<file path="config.mk">
export PLATFORM = ihp-sg13g2
export DESIGN_NAME = uart_bus_master_flat
export DESIGN_NICKNAME = d
export VERILOG_FILES = /design/src/rtl/uart_bus_master_if.sv /design/src/rtl/uart_bus_master.sv /design/src/flat_wrapper.sv
export SDC_FILE = /design/constraint.sdc
export NUM_CORES = 1
export LEC_CHECK = 0
export ABC_AREA = 1
export ABC_CLOCK_PERIOD_IN_PS = 4000
export BUFFER_PORTS_ARGS = -buffer_cell sg13g2_buf_2
export CAP_MARGIN = 25
export CORE_ASPECT_RATIO = 2
export CORE_MARGIN = 20
export CORE_UTILIZATION = 40
export DETAILED_ROUTE_END_ITERATION = 10
export GPL_TIMING_DRIVEN = 0
export SLEW_MARGIN = 20
export SYNTH_ARGS = -nofsm -noshare
export SYNTH_HDL_FRONTEND = slang
export SYNTH_SLANG_ARGS = --single-unit
</file>
<file path="constraint.sdc">
create_clock -name clk -period 4 [get_ports clk]
set_input_delay 0.4 -clock clk [delete_from_list [all_inputs] [get_ports clk]]
set_output_delay 0.4 -clock clk [all_outputs]
set_load 0.02 [all_outputs]
</file>
<file path="src/rtl/uart_bus_master_if.sv">
// rtl/uart_bus_master_if.sv - peripheral bus between the UART bridge and its targets
interface uart_bus_master_if;
  logic [7:0]  address;
  logic [31:0] write_data;
  logic [31:0] read_data;
  logic        we;
  logic        re;

  modport master (
    output address,
    output write_data,
    output we,
    output re,
    input  read_data
  );

  modport slave (
    input  address,
    input  write_data,
    input  we,
    input  re,
    output read_data
  );
endinterface

</file>
<file path="src/rtl/uart_bus_master.sv">
// rtl/uart_bus_master.sv - 8N1 UART command bridge issuing single-cycle bus reads and writes
module uart_bus_master #(
  parameter int BAUD_DIV       = 434,
  parameter int TIMEOUT_CYCLES = 5000000
) (
  input  logic              clk,
  input  logic              rst,
  input  logic              uart_rx,
  output logic              uart_tx,
  uart_bus_master_if.master bus,
  output logic              busy,
  output logic              err_pulse
);

  localparam int CW = $clog2(BAUD_DIV + 1);
  localparam int TW = (TIMEOUT_CYCLES > 1) ? $clog2(TIMEOUT_CYCLES + 1) : 1;
  localparam logic [CW-1:0] FULL_M1 = CW'(BAUD_DIV - 1);
  localparam logic [CW-1:0] HALF_M1 = CW'(BAUD_DIV / 2 - 1);
  localparam logic [7:0] CMD_W = 8'h57;
  localparam logic [7:0] CMD_R = 8'h52;
  localparam logic [7:0] ACK   = 8'h06;
  localparam logic [7:0] NAK   = 8'h15;

  // ---------------- receiver ----------------
  typedef enum logic [1:0] {RX_IDLE, RX_START, RX_DATA, RX_STOP} rx_state_t;
  rx_state_t rx_state, rx_state_nxt;
  logic          rx_s1, rx_s2, rx_prev;
  logic [CW-1:0] rx_cnt;
  logic [2:0]    rx_bit;
  logic [7:0]    rx_shift;
  logic          rx_valid, rx_ferr;
  logic          rx_half, rx_full;

  assign rx_half = (rx_cnt == HALF_M1);
  assign rx_full = (rx_cnt == FULL_M1);

  // Two-flop synchroniser plus one delayed copy for falling-edge detection
  always_ff @(posedge clk or posedge rst) begin
    if (rst) begin
      rx_s1   <= 1'b1;
      rx_s2   <= 1'b1;
      rx_prev <= 1'b1;
    end else begin
      rx_s1   <= uart_rx;
      rx_s2   <= rx_s1;
      rx_prev <= rx_s2;
    end
  end

  // RX next state: confirm start at half bit, then 8 data bits and a stop bit
  always_comb begin
    rx_state_nxt = rx_state;
    case (rx_state)
      RX_IDLE:  if (rx_prev && !rx_s2) rx_state_nxt = RX_START;
      RX_START: if (rx_half) rx_state_nxt = rx_s2 ? RX_IDLE : RX_DATA;
      RX_DATA:  if (rx_full && rx_bit == 3'd7) rx_state_nxt = RX_STOP;
      RX_STOP:  if (rx_full) rx_state_nxt = RX_IDLE;
      default:  rx_state_nxt = RX_IDLE;
    endcase
  end

  // RX datapath: bit timer, LSB-first shift register, byte/framing strobes
  always_ff @(posedge clk or posedge rst) begin
    if (rst) begin
      rx_state <= RX_IDLE;
      rx_cnt   <= '0;
      rx_bit   <= 3'd0;
      rx_shift <= 8'h00;
      rx_valid <= 1'b0;
      rx_ferr  <= 1'b0;
    end else begin
      rx_state <= rx_state_nxt;
      rx_valid <= 1'b0;
      rx_ferr  <= 1'b0;
      if (rx_state == RX_IDLE || rx_state_nxt != rx_state || rx_full)
        rx_cnt <= '0;
      else
        rx_cnt <= rx_cnt + 1'b1;
      case (rx_state)
        RX_START: rx_bit <= 3'd0;
        RX_DATA: if (rx_full) begin
          rx_shift <= {rx_s2, rx_shift[7:1]};
          rx_bit   <= rx_bit + 3'd1;
        end
        RX_STOP: if (rx_full) begin
          rx_valid <= rx_s2;
          rx_ferr  <= !rx_s2;
        end
        default: ;
      endcase
    end
  end

  // ---------------- transmitter ----------------
  typedef enum logic [1:0] {TX_IDLE, TX_START, TX_DATA, TX_STOP} tx_state_t;
  tx_state_t tx_state, tx_state_nxt;
  logic [CW-1:0] tx_cnt;
  logic [2:0]    tx_bit;
  logic [7:0]    tx_shift;
  logic          tx_line;
  logic [31:0]   resp_buf;
  logic [2:0]    resp_cnt;
  logic          tx_full, tx_pending, tx_load, tx_idle;
  logic          buf_load;
  logic [31:0]   buf_data;
  logic [2:0]    buf_count;

  assign tx_full    = (tx_cnt == FULL_M1);
  assign tx_pending = (resp_cnt != 3'd0);
  assign tx_idle    = (tx_state == TX_IDLE) && !tx_pending;
  assign tx_load    = (tx_state_nxt == TX_START) && (tx_state != TX_START);
  assign uart_tx    = tx_line;

  // TX next state: buffered bytes go out back to back, stop bit straight into next start
  always_comb begin
    tx_state_nxt = tx_state;
    case (tx_state)
      TX_IDLE:  if (tx_pending) tx_state_nxt = TX_START;
      TX_START: if (tx_full) tx_state_nxt = TX_DATA;
      TX_DATA:  if (tx_full && tx_bit == 3'd7) tx_state_nxt = TX_STOP;
      TX_STOP:  if (tx_full) tx_state_nxt = tx_pending ? TX_START : TX_IDLE;
      default:  tx_state_nxt = TX_IDLE;
    endcase
  end

  // TX datapath: response buffer, bit timer and registered serial line
  always_ff @(posedge clk or posedge rst) begin
    if (rst) begin
      tx_state <= TX_IDLE;
      tx_cnt   <= '0;
      tx_bit   <= 3'd0;
      tx_shift <= 8'h00;
      tx_line  <= 1'b1;
      resp_buf <= 32'h0;
      resp_cnt <= 3'd0;
    end else begin
      tx_state <= tx_state_nxt;
      if (tx_state == TX_IDLE || tx_full)
        tx_cnt <= '0;
      else
        tx_cnt <= tx_cnt + 1'b1;
      if (buf_load) begin
        resp_buf <= buf_data;
        resp_cnt <= buf_count;
      end else if (tx_load) begin
        tx_shift <= resp_buf[7:0];
        resp_buf <= {8'h00, resp_buf[31:8]};
        resp_cnt <= resp_cnt - 3'd1;
        tx_line  <= 1'b0;
      end
      case (tx_state)
        TX_START: if (tx_full) begin
          tx_bit  <= 3'd0;
          tx_line <= tx_shift[0];
        end
        TX_DATA: if (tx_full) begin
          if (tx_bit == 3'd7) begin
            tx_line <= 1'b1;
          end else begin
            tx_bit   <= tx_bit + 3'd1;
            tx_shift <= {1'b0, tx_shift[7:1]};
            tx_line  <= tx_shift[1];
          end
        end
        default: ;
      endcase
    end
  end

  // ---------------- command parser ----------------
  typedef enum logic [2:0] {P_CMD, P_ADDR, P_DATA, P_BUS, P_RESP} p_state_t;
  p_state_t p_state, p_state_nxt;
  logic          is_read;
  logic [1:0]    idx;
  logic [7:0]    address_q;
  logic [31:0]   write_data_q;
  logic [TW-1:0] tmo_cnt;
  logic          tmo_hit, tmo_run;
  logic          err_nxt, bus_we, bus_re;

  assign tmo_run = (p_state == P_ADDR) || (p_state == P_DATA);
  assign tmo_hit = (TIMEOUT_CYCLES != 0) && (tmo_cnt == TW'(TIMEOUT_CYCLES));

  // Parser next state, bus strobes and response loading
  always_comb begin
    p_state_nxt = p_state;
    err_nxt     = 1'b0;
    bus_we      = 1'b0;
    bus_re      = 1'b0;
    buf_load    = 1'b0;
    buf_data    = 32'h0;
    buf_count   = 3'd0;
    case (p_state)
      P_CMD: begin
        if (rx_valid) begin
          if (rx_shift == CMD_W || rx_shift == CMD_R) begin
            p_state_nxt = P_ADDR;
          end else begin
            buf_load    = 1'b1;
            buf_data    = {24'h0, NAK};
            buf_count   = 3'd1;
            err_nxt     = 1'b1;
            p_state_nxt = P_RESP;
          end
        end else if (rx_ferr) begin
          err_nxt = 1'b1;
        end
      end
      P_ADDR, P_DATA: begin
        if (rx_valid) begin
          if (p_state == P_ADDR)
            p_state_nxt = is_read ? P_BUS : P_DATA;
          else if (idx == 2'd3)
            p_state_nxt = P_BUS;
        end else if (rx_ferr || tmo_hit) begin
          err_nxt     = 1'b1;
          p_state_nxt = P_CMD;
        end
      end
      P_BUS: begin
        bus_we      = !is_read;
        bus_re      = is_read;
        buf_load    = 1'b1;
        buf_data    = is_read ? bus.read_data : {24'h0, ACK};
        buf_count   = is_read ? 3'd4 : 3'd1;
        err_nxt     = rx_valid || rx_ferr;
        p_state_nxt = P_RESP;
      end
      P_RESP: begin
        err_nxt = rx_valid || rx_ferr;
        if (tx_idle) p_state_nxt = P_CMD;
      end
      default: p_state_nxt = P_CMD;
    endcase
  end

  // Parser registers: command kind, address, write data and inter-byte timeout
  always_ff @(posedge clk or posedge rst) begin
    if (rst) begin
      p_state      <= P_CMD;
      err_pulse    <= 1'b0;
      is_read      <= 1'b0;
      idx          <= 2'd0;
      address_q    <= 8'h00;
      write_data_q <= 32'h0;
      tmo_cnt      <= '0;
    end else begin
      p_state   <= p_state_nxt;
      err_pulse <= err_nxt;
      if (rx_valid || !tmo_run)
        tmo_cnt <= '0;
      else if (!tmo_hit)
        tmo_cnt <= tmo_cnt + 1'b1;
      if (rx_valid) begin
        case (p_state)
          P_CMD:  is_read <= (rx_shift == CMD_R);
          P_ADDR: begin
            address_q <= rx_shift;
            idx       <= 2'd0;
          end
          P_DATA: begin
            write_data_q[{idx, 3'b000} +: 8] <= rx_shift;
            idx <= idx + 2'd1;
          end
          default: ;
        endcase
      end
    end
  end

  assign bus.address    = address_q;
  assign bus.write_data = write_data_q;
  assign bus.we         = bus_we;
  assign bus.re         = bus_re;
  assign busy           = (p_state != P_CMD) || !tx_idle;

endmodule

</file>
<file path="src/flat_wrapper.sv">
// flat-port wrapper written by rule: the top's interface ports become plain ports
module uart_bus_master_flat 
#(
  parameter int BAUD_DIV       = 434,
  parameter int TIMEOUT_CYCLES = 5000000
)
  (clk, rst, uart_rx, uart_tx, busy, err_pulse, bus_address, bus_write_data, bus_we, bus_re, bus_read_data);
  uart_bus_master_if bus_i ();
  input  logic clk;
  input  logic rst;
  input  logic uart_rx;
  output logic uart_tx;
  output logic busy;
  output logic err_pulse;
  output wire logic [$bits(bus_i.address)-1:0] bus_address;
  output wire logic [$bits(bus_i.write_data)-1:0] bus_write_data;
  output wire logic [$bits(bus_i.we)-1:0] bus_we;
  output wire logic [$bits(bus_i.re)-1:0] bus_re;
  input wire logic [$bits(bus_i.read_data)-1:0] bus_read_data;
  assign bus_address = bus_i.address;
  assign bus_write_data = bus_i.write_data;
  assign bus_we = bus_i.we;
  assign bus_re = bus_i.re;
  assign bus_i.read_data = bus_read_data;
  uart_bus_master #(.BAUD_DIV(BAUD_DIV), .TIMEOUT_CYCLES(TIMEOUT_CYCLES)) u_core (.clk(clk), .rst(rst), .uart_rx(uart_rx), .uart_tx(uart_tx), .bus(bus_i), .busy(busy), .err_pulse(err_pulse));
endmodule
</file>
### Word-level counts from Yosys, hierarchy flattened

Index checks and enable logic that the tools add are counted.

* register bits: 155
* input port bits: 35
* output and inout bits: 45
* logic and storage cells: 172

* add/subtract/negate cells: 8
* eq/ne operators: 31
* shifts and indexed selects: 2
* muxes and demuxes: 70
* reductions and logical operators: 38

Operators with widths (count)
* 32-bit two-way mux: 4
* 32-bit case mux with 2 select lines: 1
* 23-bit two-way mux: 2
* 3-bit two-way mux: 15
* 8-bit two-way mux: 5
* 32-bit bitwise mux: 1
* 8-bit by 7-bit variable shift with 32-bit output (first input constant): 1
* 8-bit by 7-bit variable part select with 32-bit output: 1
* 23-bit by 1-bit adder with 23-bit output (second input constant): 1
* 23-bit equality test (second input constant): 1
* 1-bit two-way mux: 20
* 9-bit by 1-bit adder with 9-bit output (second input constant): 2
* 9-bit equality test (second input constant): 2
* 2-bit two-way mux: 9
* 9-bit two-way mux: 2
* 3-bit case mux with 2 select lines: 3
* 8-bit by 7-bit equality test with 1-bit output (second input constant): 2
* 2-bit case mux with 4 select lines: 2
* 2-bit by 1-bit inequality test with 1-bit output (second input constant): 6
* 3-bit case mux with 4 select lines: 1
* 2-bit AND reduction: 6
* 2-bit equality test (second input constant): 5
* 3-bit equality test (second input constant): 3
* 9-bit by 8-bit equality test with 1-bit output (second input constant): 1
* other kinds (24): 53

### Longest topological paths before layout

Gate-level depths: netlist of run 1.

* word-level depth: 11
* mapped depth: 13

### Least setup slack after synthesis of run 1

No wires, ideal clock.

* path kind: register -> output
* start: register u_core.p_state[1]
* end: output bus_re
* arrival: 817 ps
* data required time: 3600 ps
* path slack: 2783 ps
* cell stages (with the launch flop): 6
* buffers on the path: 2
* path through: dfrbpq_1 > nor2b_1 > nand2_1 > nor2_1 > buf_1 > buf_1

* longest elaborated chain between the ends: 2

Ends and longest elaborated chain
* start: declaration: RTL line uart_bus_master.sv:172 `p_state_t p_state, p_state_nxt;`
* start signal: assignment: RTL line uart_bus_master.sv:248 `p_state <= p_state_nxt;`
* 3-bit by 2-bit equality test with 1-bit output: RTL line uart_bus_master.sv:193 `case (p_state)`
* 1-bit two-way mux: RTL line uart_bus_master.sv:193
* end: declaration: RTL line flat_wrapper.sv:18 `output wire logic [$bits(bus_i.re)-1:0] bus_re;`

Every way passes these cells.

### Worst setup path in the final report of run 1

* start: register u_core.rx_shift[1]
* end: register u_core.resp_buf[18]

* longest elaborated chain between the ends: 6
* elaborated cells on any way between the ends: 8
* those cells by class: eq/ne: 2; mux: 4; reduce/logical: 2

Ends and longest elaborated chain
* start: declaration: RTL line uart_bus_master.sv:30 `logic [7:0] rx_shift;`
* start signal: assignment: RTL line uart_bus_master.sv:82 `rx_shift <= {rx_s2, rx_shift[7:1]};`
* 8-bit by 7-bit equality test with 1-bit output: RTL line uart_bus_master.sv:196 `if (rx_shift == CMD_W || rx_shift == CMD_R) begin`
* 1-bit logical OR (*): RTL line uart_bus_master.sv:196
* 1-bit two-way mux (*): RTL line uart_bus_master.sv:196
* 1-bit two-way mux (*): RTL line uart_bus_master.sv:195 `if (rx_valid) begin`
* 1-bit case mux with 2 select lines (*): RTL line uart_bus_master.sv:193
* 32-bit two-way mux or 2-bit nonzero test (tied branches)
* end signal: assignment: RTL line uart_bus_master.sv:143 `resp_buf <= buf_data;`
* end signal: assignment: RTL line uart_bus_master.sv:147 `resp_buf <= {8'h00, resp_buf[31:8]};`
* end: declaration: RTL line uart_bus_master.sv:101 `logic [31:0] resp_buf;`

Every way passes the cells marked *; elsewhere a longest branch is shown, timed or not.
A chain may end at the register's enable or synchronous reset.

==> results of run 1 <==
==> cell usage after synthesis (all sizes together) <==
master / number / area share (%)
nor2b: 7 / 0.50
xnor2: 2 / 0.23
nand3: 14 / 1.0
and2: 3 / 0.22
dfrbpq: 155 / 60
nand2b: 7 / 0.50
nor4: 8 / 0.78
nand2: 143 / 8.5
a21oi: 38 / 2.7
inv: 85 / 3.8
buf: 27 / 2.0
o21ai: 78 / 5.6
mux2: 2 / 0.29
a22oi: 30 / 2.6
nor2: 98 / 5.8
a221oi: 1 / 0.12
a21o: 2 / 0.20
nor3: 52 / 3.9
and3: 1 / 0.10
nand4: 8 / 0.69
==> metrics by stage <==
step                      total power [mW]  cells  setup TNS, ns
after floorplan                       2.17    761              0
after global placement                2.20    840         -48.32
after detailed placement              2.19    892              0
after CTS                             3.90    946              0
after global routing                  3.98    946              0
final                                 3.89    946              0
==> critical path: stages (launching register included) <==
cell and delay, ns:
dfrbpq_1 0.18, inv_1 0.18, nor4_2 0.23, nand2_1 0.14, a21oi_1 0.10, buf_4 0.11, buf_1 0.21, nand2_2 0.12
buf_4 0.10, buf_1 0.19, buf_8 0.13, buf_1 0.16, a21oi_1 0.10
==> logic make-up after synthesis <==
family                 share of synthesized area, %
buffers and inverters                          5.87
AO/OA/AOI/OAI                                  11.3
flip-flops                                     60.3
AND/OR/NAND/NOR                                22.0
XOR/XNOR                                      0.231
multiplexers                                  0.288
==> routing by layer <==
metal / share of wire, % / wire length [um] / global-route usage, % / vias to the layer above
Metal4: 2.9 / 722 / 0 / 4
Metal2: 59 / 14500 / 19.8 / 2718
Metal1: - / - / - / 3030
Metal5: 0.073 / 18 / 0 / -
Metal3: 38 / 9440 / 9.67 / 112
==> sequential cells by signal (all words and copies together) (netlist names) <==
| register | cells |
|---|---|
| u_core.resp_cnt | 3 |
| u_core.rx_cnt | 9 |
| u_core.rx_s2 | 1 |
| u_core.tx_shift | 8 |
| u_core.tx_cnt | 9 |
| u_core.rx_bit | 3 |
| u_core.rx_valid | 1 |
| u_core.bus.address | 8 |
| u_core.uart_tx | 1 |
| u_core.rx_ferr | 1 |
| u_core.rx_shift | 8 |
| u_core.bus.write_data | 32 |
| u_core.tx_bit | 3 |
| u_core.tmo_cnt | 23 |
| u_core.p_state | 3 |
| u_core.is_read | 1 |
| u_core.tx_state | 2 |
| u_core.err_pulse | 1 |
| u_core.resp_buf | 32 |
| u_core.rx_state | 2 |
| u_core.idx | 2 |
| u_core.rx_prev | 1 |
| u_core.rx_s1 | 1 |
==> final cells by class <==
| type | count | area [um^2] | area share [%] |
|---|---|---|---|
| Clock inverter | 5 | 27.2 | 0.179 |
| Sequential cell | 155 | 7590 | 49.9 |
| Clock buffer | 49 | 1500 | 9.89 |
| Timing Repair Buffer | 131 | 1090 | 7.19 |
| Inverter | 85 | 481 | 3.16 |
| Buffer | 27 | 258 | 1.69 |
| Multi-Input combinational cell | 494 | 4250 | 28.0 |
==> how the worst max path moves through the flow <==
stage	slack (ns)	cells past startpoint	to
2_1_floorplan	0.75	1	u_core.bus.address[0]
3_3_place_gp	-0.39	2	u_core.bus.write_data[21]
3_5_place_dp	1.89	12	u_core.resp_buf[5]
4_1_cts	1.88	12	u_core.resp_buf[8]
5_1_grt	1.73	12	u_core.resp_buf[8]
6_report	1.91	12	u_core.resp_buf[18]
==> power by group <==
part           internal, mW  switching (mW)
clock                  1.19           0.524
combinational        0.0287          0.0484
sequential             2.09          0.0121
==> flow_metrics.py, run 1 <==
metrics = {
    "sta": {
        "whs_ns": 0.139,
        "finalCritPeriodShare_pct": 52.2,
        "period_needed_ns": 2.09,
        "post-route-worst-setup-slack_ns": 1.91,
        "max_slew_margin_pct": 88.8,
        "finalMaxSlewViolations": 0,
        "finalHoldViolations": 0,
        "fin_skew_ns": 0.0112,
        "tightest_slew_ns": 0.281,
        "fmax_mhz": 479,
        "drv_fanout": 1,
        "finalSetupViolations": 0,
        "rsz0062_at_grt": "false",
    },
    "route": {
        "drc": 0,
        "wl_per_cell_um": 26.1,
        "vias": 5864,
        "first_pass_iters": 4,
        "vias_per_cell": 6.20,
        "wl_mm": 24.7,
        "drtIter0Drc": 358,
        "ant_nets": 0,
    },
    "clock_network": {
        "cts_setup_buffers": 0,
        "cts_hold_buf": 0,
        "cts_buffers": 49,
        "clockBufferDepth": 3,
        "clkLatencyLatePin_ns": 0.37,
        "cts_num_sinks": 155,
        "cts_tree": "built",
        "root_buffer": "buf_8",
        "cts_max_level": 5,
        "clkTransAtPathRegs_ns": 0.02,
        "ctsResizeCount": 0,
    },
    "synth": {
        "synth_cell_type_count": 29,
        "yosysWarnings": 1,
        "synthCells": 761,
        "syn_nets": 796,
        "syn_area_um2": 12600,
        "ys_seq_area_share_pct": 60.3,
        "syn_area_per_cell_um2": 16.5,
        "ys_ff_latch": 155,
    },
    "final_layout": {
        "final_util_pct": 49.6,
        "area_growth_pct": 20.9,
        "fill_cells": 1776,
        "antenna_cells": 0,
        "drive_gt1_share_pct": 17.0,
        "layout_commonest_cell": "dfrbpq_1",
        "fin_area_um2": 15200,
        "most-common-layout-cells": "dfrbpq_1, nand2_1, nor2_1",
        "fin_nets": 978,
    },
    "worst_setup_path": {
        "r2r_slack_ns": 1.91,
        "crit_path_start": "u_core.rx_shift[1]",
        "endpoint_kind": "register",
        "cp_max_fo": 8,
        "regToRegStartpoint": "u_core.rx_shift[1]",
        "r2r-end": "u_core.resp_buf[18]",
        "required_ns": 4.24,
        "reg2regPathDepth": 12,
        "cp-start-kind": "register",
        "worstPathArrival_ns": 2.33,
        "worst-setup-path-type": "register to register",
    },
    "die": {
        "die_h_um": 291,
        "taps": 0,
        "coreArea_um2": 30700,
        "dieArea_um2": 48100,
        "rows": 65,
        "initial_core_util_pct": 41.0,
        "ios": 80,
        "dieWidth_um": 165,
    },
    "pwr": {
        "ir_drop_uv": 4350,
        "leakagePower_nw": 1060,
        "p_per_area_nw_per_um2": 256,
    },
    "placement": {
        "gp_congestion": 0.509,
        "place_area_um2": 13700,
        "portBuffers": 79,
        "place_ws_ns": 1.89,
        "dp_hpwl_mm": 18.7,
    },
    "min_path": {
        "hold_depth": 2,
        "hold_end": "u_core.rx_s1",
        "hp-class": "input port to register",
        "hold_start": "uart_rx",
    },
    "global_routing": {
        "grt_use_total_pct": 7.12,
        "antenna_found_initial": 0,
        "grt_pass1_wl_mm": 38.5,
        "grt_overflow": 0,
        "grt_max_degree": 17,
        "grt_pass1_vias": 5832,
    },
    "status": {
        "status": "finished, violations left",
        "violations": "fanout limit",
    },
    "run": {
        "cap_violations": 0,
    },
}
No activity file was read; power rests on OpenSTA's default activity.
==> inputs of run 2 (changes only) <==
- ABC_CLOCK_PERIOD_IN_PS: 4000 -> 2000
- clock period: 4 -> 2 ns (I/O delays scaled with it)
==> run 2 against run 1 <==
Effect of this change:
- the flow still finishes with violations (fanout limit)
- largest power group unchanged
- sequential power is 100% higher
- sequential share of layout area is 0.51 points lower
- clock power is 100% higher
- first-iteration DRC count is 17% lower
- non-clock buffer count is 8 higher
- critical path depth is 1 higher
- via count is 1.1% lower
- die area stayed put
- clock-buffer cell count stayed put
- combinational power is 110% higher
- sequential cell count stayed put
- register-to-register slack worse by 1.8 ns
==> flow_metrics.py, run 2 (synthesized netlist as in run 1, its figures left out) <==
metrics = {
    "status": {
        "status": "finished, violations left",
        "violations": "fanout limit",
    },
    "route": {
        "vias_per_cell": 6.08,
        "wl_mm": 24.6,
        "drt-metal2-wl_mm": 14.4,
        "ant_nets": 0,
        "wl_per_cell_um": 25.8,
        "drtIter0Drc": 296,
        "drc": 0,
        "first_pass_iters": 4,
        "wl_metal4_um": 601,
        "vias": 5802,
        "dr_wl_metal3_mm": 9.58,
    },
    "die": {
        "dieWidth_um": 165,
        "initial_core_util_pct": 41.0,
        "rows": 65,
        "taps": 0,
        "die_h_um": 291,
        "dieArea_um2": 48100,
        "ios": 80,
        "coreArea_um2": 30700,
    },
    "sta": {
        "finalSetupViolations": 0,
        "fmax_mhz": 543,
        "max_slew_margin_pct": 88.6,
        "finalHoldViolations": 0,
        "fin_skew_ns": 0.0127,
        "finalCritPeriodShare_pct": 92.2,
        "period_needed_ns": 1.84,
        "rsz0062_at_grt": "false",
        "finalMaxSlewViolations": 0,
        "drv_fanout": 1,
        "tightest_slew_ns": 0.286,
    },
    "min_path": {
        "hold_end": "u_core.resp_buf[17]",
        "hold_start": "bus_read_data[17]",
        "hold_depth": 3,
        "hp-class": "input port to register",
    },
    "final_layout": {
        "fin_area_um2": 15400,
        "final_util_pct": 50.1,
        "final_cells": 954,
        "drive_gt1_share_pct": 17.4,
        "most-common-layout-cells": "dfrbpq_1, nand2_1, nor2_1",
        "antenna_cells": 0,
        "area_growth_pct": 22.1,
        "fin_nets": 986,
        "layout_commonest_cell": "dfrbpq_1",
    },
    "worst_setup_path": {
        "cp_slowest_cell": "nor4_2",
        "required_ns": 2.24,
        "r2r-end": "u_core.resp_buf[20]",
        "crit_buf_inv": 7,
        "regToRegStartpoint": "u_core.rx_shift[7]",
        "endpoint_kind": "register",
        "cp_max_fo": 8,
        "r2r_slack_ns": 0.16,
        "worst-setup-path-type": "register to register",
        "crit_family": "buffers and inverters",
        "crit_chain": "inv_2, nand2_1, nor4_2, nand2_2, a21oi_1, buf_4, buf_4, nand2_2, buf_4, buf_2, buf_8, buf_1, a21oi_1",
        "worstPathArrival_ns": 2.08,
        "cpMostUsedCell": "buf_4",
        "slowest_delay_ns": 0.20,
        "reg2regPathDepth": 13,
        "cp.depth": 13,
        "cp-start-kind": "register",
    },
    "global_routing": {
        "grt_max_degree": 17,
        "grt_pass1_vias": 5699,
        "grt_overflow": 0,
        "antenna_found_initial": 0,
        "grt_pass1_wl_mm": 37.9,
        "grt_use_total_pct": 7.01,
    },
    "clock_network": {
        "clkLatencyLatePin_ns": 0.37,
        "cts_num_sinks": 155,
        "cts_tree": "built",
        "clkTransAtPathRegs_ns": 0.03,
        "cts_buffers": 49,
        "cts_max_level": 5,
        "root_buffer": "buf_8",
        "clockBufferDepth": 3,
    },
    "placement": {
        "gp_congestion": 0.507,
        "place_inst": 891,
        "dp_hpwl_mm": 18.7,
        "place_area_um2": 13700,
        "portBuffers": 79,
    },
    "pwr": {
        "ir_drop_uv": 5900,
        "p_per_area_nw_per_um2": 506,
        "leakagePower_nw": 1050,
    },
    "run": {
        "cap_violations": 0,
    },
}
## run 2: changes by cell type in the layout (fill, tap and decap cells not counted)
cell           delta
buf_2             +1
dlygate4sd3_1     +9
buf_4             +1
buf_1             -3
inv_1             -2
nand2_1           -1
nand2_2           +1
inv_2             +2
## run 2: metrics by stage
stage	hold slack [ns]	setup WS, ns	total power, mW	TNS, ns
6_report	0.0574	0.157	7.78	0
5_1_grt	0.0354	0.0335	7.98	0
4_1_cts	0.0352	0.0284	7.81	0
3_5_place_dp	0.184	-0.106	4.38	-1.31
3_3_place_gp	0.184	-0.407	4.38	-54.18
2_1_floorplan	0.184	0.246	4.32	0
## run 2: per-layer routing
| metal | vias to the layer above | GRT usage (%) | part of all wire (%) |
|---|---|---|---|
| Metal1 | 3046 | - | - |
| Metal2 | 2659 | 19.2 | 59 |
| Metal3 | 97 | 9.70 | 39 |
| Metal4 | 0 | 0 | 2.4 |
| Metal5 | - | 0 | 0 |
## run 2: area by class of cell
class	count	area, um^2
Fill cell	1784	15300
Sequential cell	155	7590
Multi-Input combinational cell	494	4260
Clock buffer	49	1500
Timing Repair Buffer	139	1240
Inverter	85	484
Buffer	27	258
Clock inverter	5	27.2
## run 2: worst max-delay path by stage
stage	slack [ns]	from	endpoint
3_3_place_gp	-0.41	rst	u_core.bus.write_data[21]
4_1_cts	0.03	u_core.rx_shift[7]	u_core.resp_buf[8]
2_1_floorplan	0.25	rst	u_core.bus.address[0]
3_5_place_dp	-0.11	u_core.rx_shift[1]	u_core.resp_buf[10]
5_1_grt	0.03	u_core.rx_shift[7]	u_core.resp_buf[10]
6_report	0.16	u_core.rx_shift[7]	u_core.resp_buf[20]
## run 2: repair_timing
action                                 CTS  global route
setup endpoints to repair               16            16
setup buffers                            0             0
hold buffers                             9             0
endpoints found under the hold margin    9             0
gates resized for setup                  2             3
## run 2: report_power, final
part,internal (mW),switching (mW)
Combinational,0.0665,0.0965
Sequential,4.17,0.0243
Clock,2.38,1.04
## run 2: worst register-to-register path, stage by stage (launching register included)
cell and delay [ns]:
dfrbpq_1 0.18, inv_2 0.10, nand2_1 0.09, nor4_2 0.20, nand2_2 0.10, a21oi_1 0.09, buf_4 0.11, buf_4 0.13
nand2_2 0.09, buf_4 0.10, buf_2 0.15, buf_8 0.11, buf_1 0.16, a21oi_1 0.10
==> inputs of run 3 (changes only) <==
- ABC_CLOCK_PERIOD_IN_PS: 2000 -> 1800
- GPL_TIMING_DRIVEN: 0 -> not set
- clock period: 2 -> 1.8 ns (I/O delays scaled with it)
==> run 3 against run 2 <==
Effect of this change:
- the flow still finishes with violations (fanout limit)
- die area unchanged
- hold slack worse by 0.020 ns
- clock power up 11%
- maximum frequency up 12%
- highest routed layer is now Metal5
==> flow_metrics.py, run 3 (synthesized netlist as in run 1, its figures left out) <==
metrics = {
    "placement": {
        "dp_hpwl_mm": 17.8,
        "place_ws_ns": 0.183,
        "gp_congestion": 0.510,
        "place_inst": 894,
        "portBuffers": 79,
    },
    "route": {
        "first_pass_iters": 4,
        "drc": 0,
        "vias_per_cell": 5.91,
        "wl_metal4_um": 599,
        "vias": 5661,
        "wl_mm": 23.3,
        "drtIter0Drc": 257,
        "ant_nets": 0,
        "dr_wl_metal3_mm": 8.87,
        "wl_per_cell_um": 24.4,
        "drt-metal2-wl_mm": 13.9,
        "top_layer": "Metal5",
    },
    "final_layout": {
        "area_growth_pct": 22.1,
        "antenna_cells": 0,
        "most-common-layout-cells": "dfrbpq_1, nand2_1, nor2_1",
        "seq_area_um2": 7590,
        "drive_gt1_share_pct": 17.2,
        "final_cells": 958,
        "fin_nets": 990,
        "fill_cells": 1784,
        "final_util_pct": 50.1,
        "layout_commonest_cell": "dfrbpq_1",
        "multi_input_area_um2": 4260,
    },
    "clock_network": {
        "cts_tree": "built",
        "cts_setup_buffers": 0,
        "cts_buffers": 49,
        "clkTransAtPathRegs_ns": 0.03,
        "root_buffer": "buf_8",
        "clockBufferDepth": 3,
        "cts_max_level": 5,
        "cts_num_sinks": 155,
        "clkLatencyLatePin_ns": 0.38,
    },
    "die": {
        "rows": 65,
        "initial_core_util_pct": 41.0,
        "dieArea_um2": 48100,
        "dieWidth_um": 165,
        "die_h_um": 291,
        "taps": 0,
        "ios": 80,
        "coreArea_um2": 30700,
    },
    "worst_setup_path": {
        "worstPathArrival_ns": 1.88,
        "r2r_slack_ns": 0.16,
        "cp-start-kind": "register",
        "cp_max_fo": 8,
        "worst-setup-path-type": "register to register",
        "required_ns": 2.04,
        "endpoint_kind": "register",
    },
    "sta": {
        "finalMaxSlewViolations": 0,
        "tightest_slew_ns": 0.316,
        "finalCritPeriodShare_pct": 91.3,
        "max_slew_margin_pct": 87.4,
        "post-route-worst-setup-slack_ns": 0.157,
        "fmax_mhz": 609,
        "period_needed_ns": 1.64,
        "fin_skew_ns": 0.0165,
        "fin_tns_setup_ns": 0,
        "drv_fanout": 1,
        "rsz0062_at_grt": "false",
        "finalHoldViolations": 0,
        "finalSetupViolations": 0,
    },
    "global_routing": {
        "grt_use_total_pct": 6.60,
        "grt_pass1_wl_mm": 36.1,
        "grt_overflow": 0,
        "grt_pass1_vias": 5492,
        "grt_max_degree": 17,
        "antenna_found_initial": 0,
    },
    "pwr": {
        "p_per_area_nw_per_um2": 561,
        "p_clk_share_pct": 43.9,
        "ir_drop_uv": 8840,
        "netSwitchingFraction_pct": 14.8,
        "switchingPower_mw": 1.27,
        "combPwrFrac_pct": 2.1,
        "leakagePower_nw": 1040,
        "fin_total_pwr_mw": 8.63,
        "seqPwrFrac_pct": 54.1,
        "p_int_mw": 7.35,
    },
    "run": {
        "cap_violations": 0,
    },
    "status": {
        "violations": "fanout limit",
        "status": "finished, violations left",
    },
    "min_path": {
        "hp-class": "input port to register",
    },
}
[run 3: cell count changes in the layout (fill, tap and decap cells not counted)]
cell,delta
inv_1,+1
nand2_1,+1
nor2_1,-1
buf_8,-2
nor2_2,+1
dlygate4sd3_1,+1
buf_1,+3
buf_4,-1
inv_2,-1
buf_2,+3
nand2_2,-1
[run 3: final timing paths]
kind	start	to	cells after the start
max	u_core.rx_shift[3]	u_core.resp_buf[6]	9
min	bus_read_data[17]	u_core.resp_buf[17]	3
min in group asynchronous	rst	u_core.resp_buf[10]	3
max in group asynchronous	rst	u_core.resp_cnt[2]	5
max reg2reg	u_core.rx_shift[3]	u_core.resp_buf[6]	9
min reg2reg	u_core.rx_s1	u_core.rx_s2	0
[run 3: repair_timing]
action | 4_1_cts | 5_1_grt
hold buffers | 9 | 1
endpoints found under the hold margin | 9 | 1
gates resized for setup | 0 | 1
endpoints found under the setup margin | 0 | 1
[run 3: metrics by stage]
stage          hold WS (ns)  instance area, um^2
2_1_floorplan         0.184                12600
3_3_place_gp          0.184                13700
3_5_place_dp          0.184                13700
4_1_cts              0.0118                15300
5_1_grt             0.00545                15400
6_report             0.0377                15400
[run 3: worst max-delay path, cell delays in order, from the launching register on]
cell	delay, ns
dfrbpq_1	0.18
inv_2	0.09
nand2_1	0.08
nor4_2	0.13
nand2_1	0.13
a21oi_1	0.28
buf_1	0.23
buf_1	0.21
a22oi_1	0.10
a21oi_1	0.10
[run 3: power groups by stage]
stage | Sequential (mW) | Combinational, mW | Clock [mW]
after floorplan | 4.70 | 0.100 | 0
after global placement | 4.70 | 0.168 | 0
after detailed placement | 4.70 | 0.171 | 0
after CTS | 4.66 | 0.182 | 3.83
after global routing | 4.67 | 0.201 | 3.97
final | 4.66 | 0.180 | 3.78
[run 3: final cells by class]
type / count / area share [%]
multi-input combinational: 494 / 27.7
sequential: 155 / 49.4
clock buffer: 49 / 9.79
timing repair buffer: 170 / 9.79
clock inverter: 5 / 0.177
inverter: 85 / 3.14
[run 3: routing by layer]
metal   track usage (%)  up-vias
Metal5                0        -
Metal4                0        2
Metal3             8.97       95
Metal2             18.3     2526
Metal1                -     3038
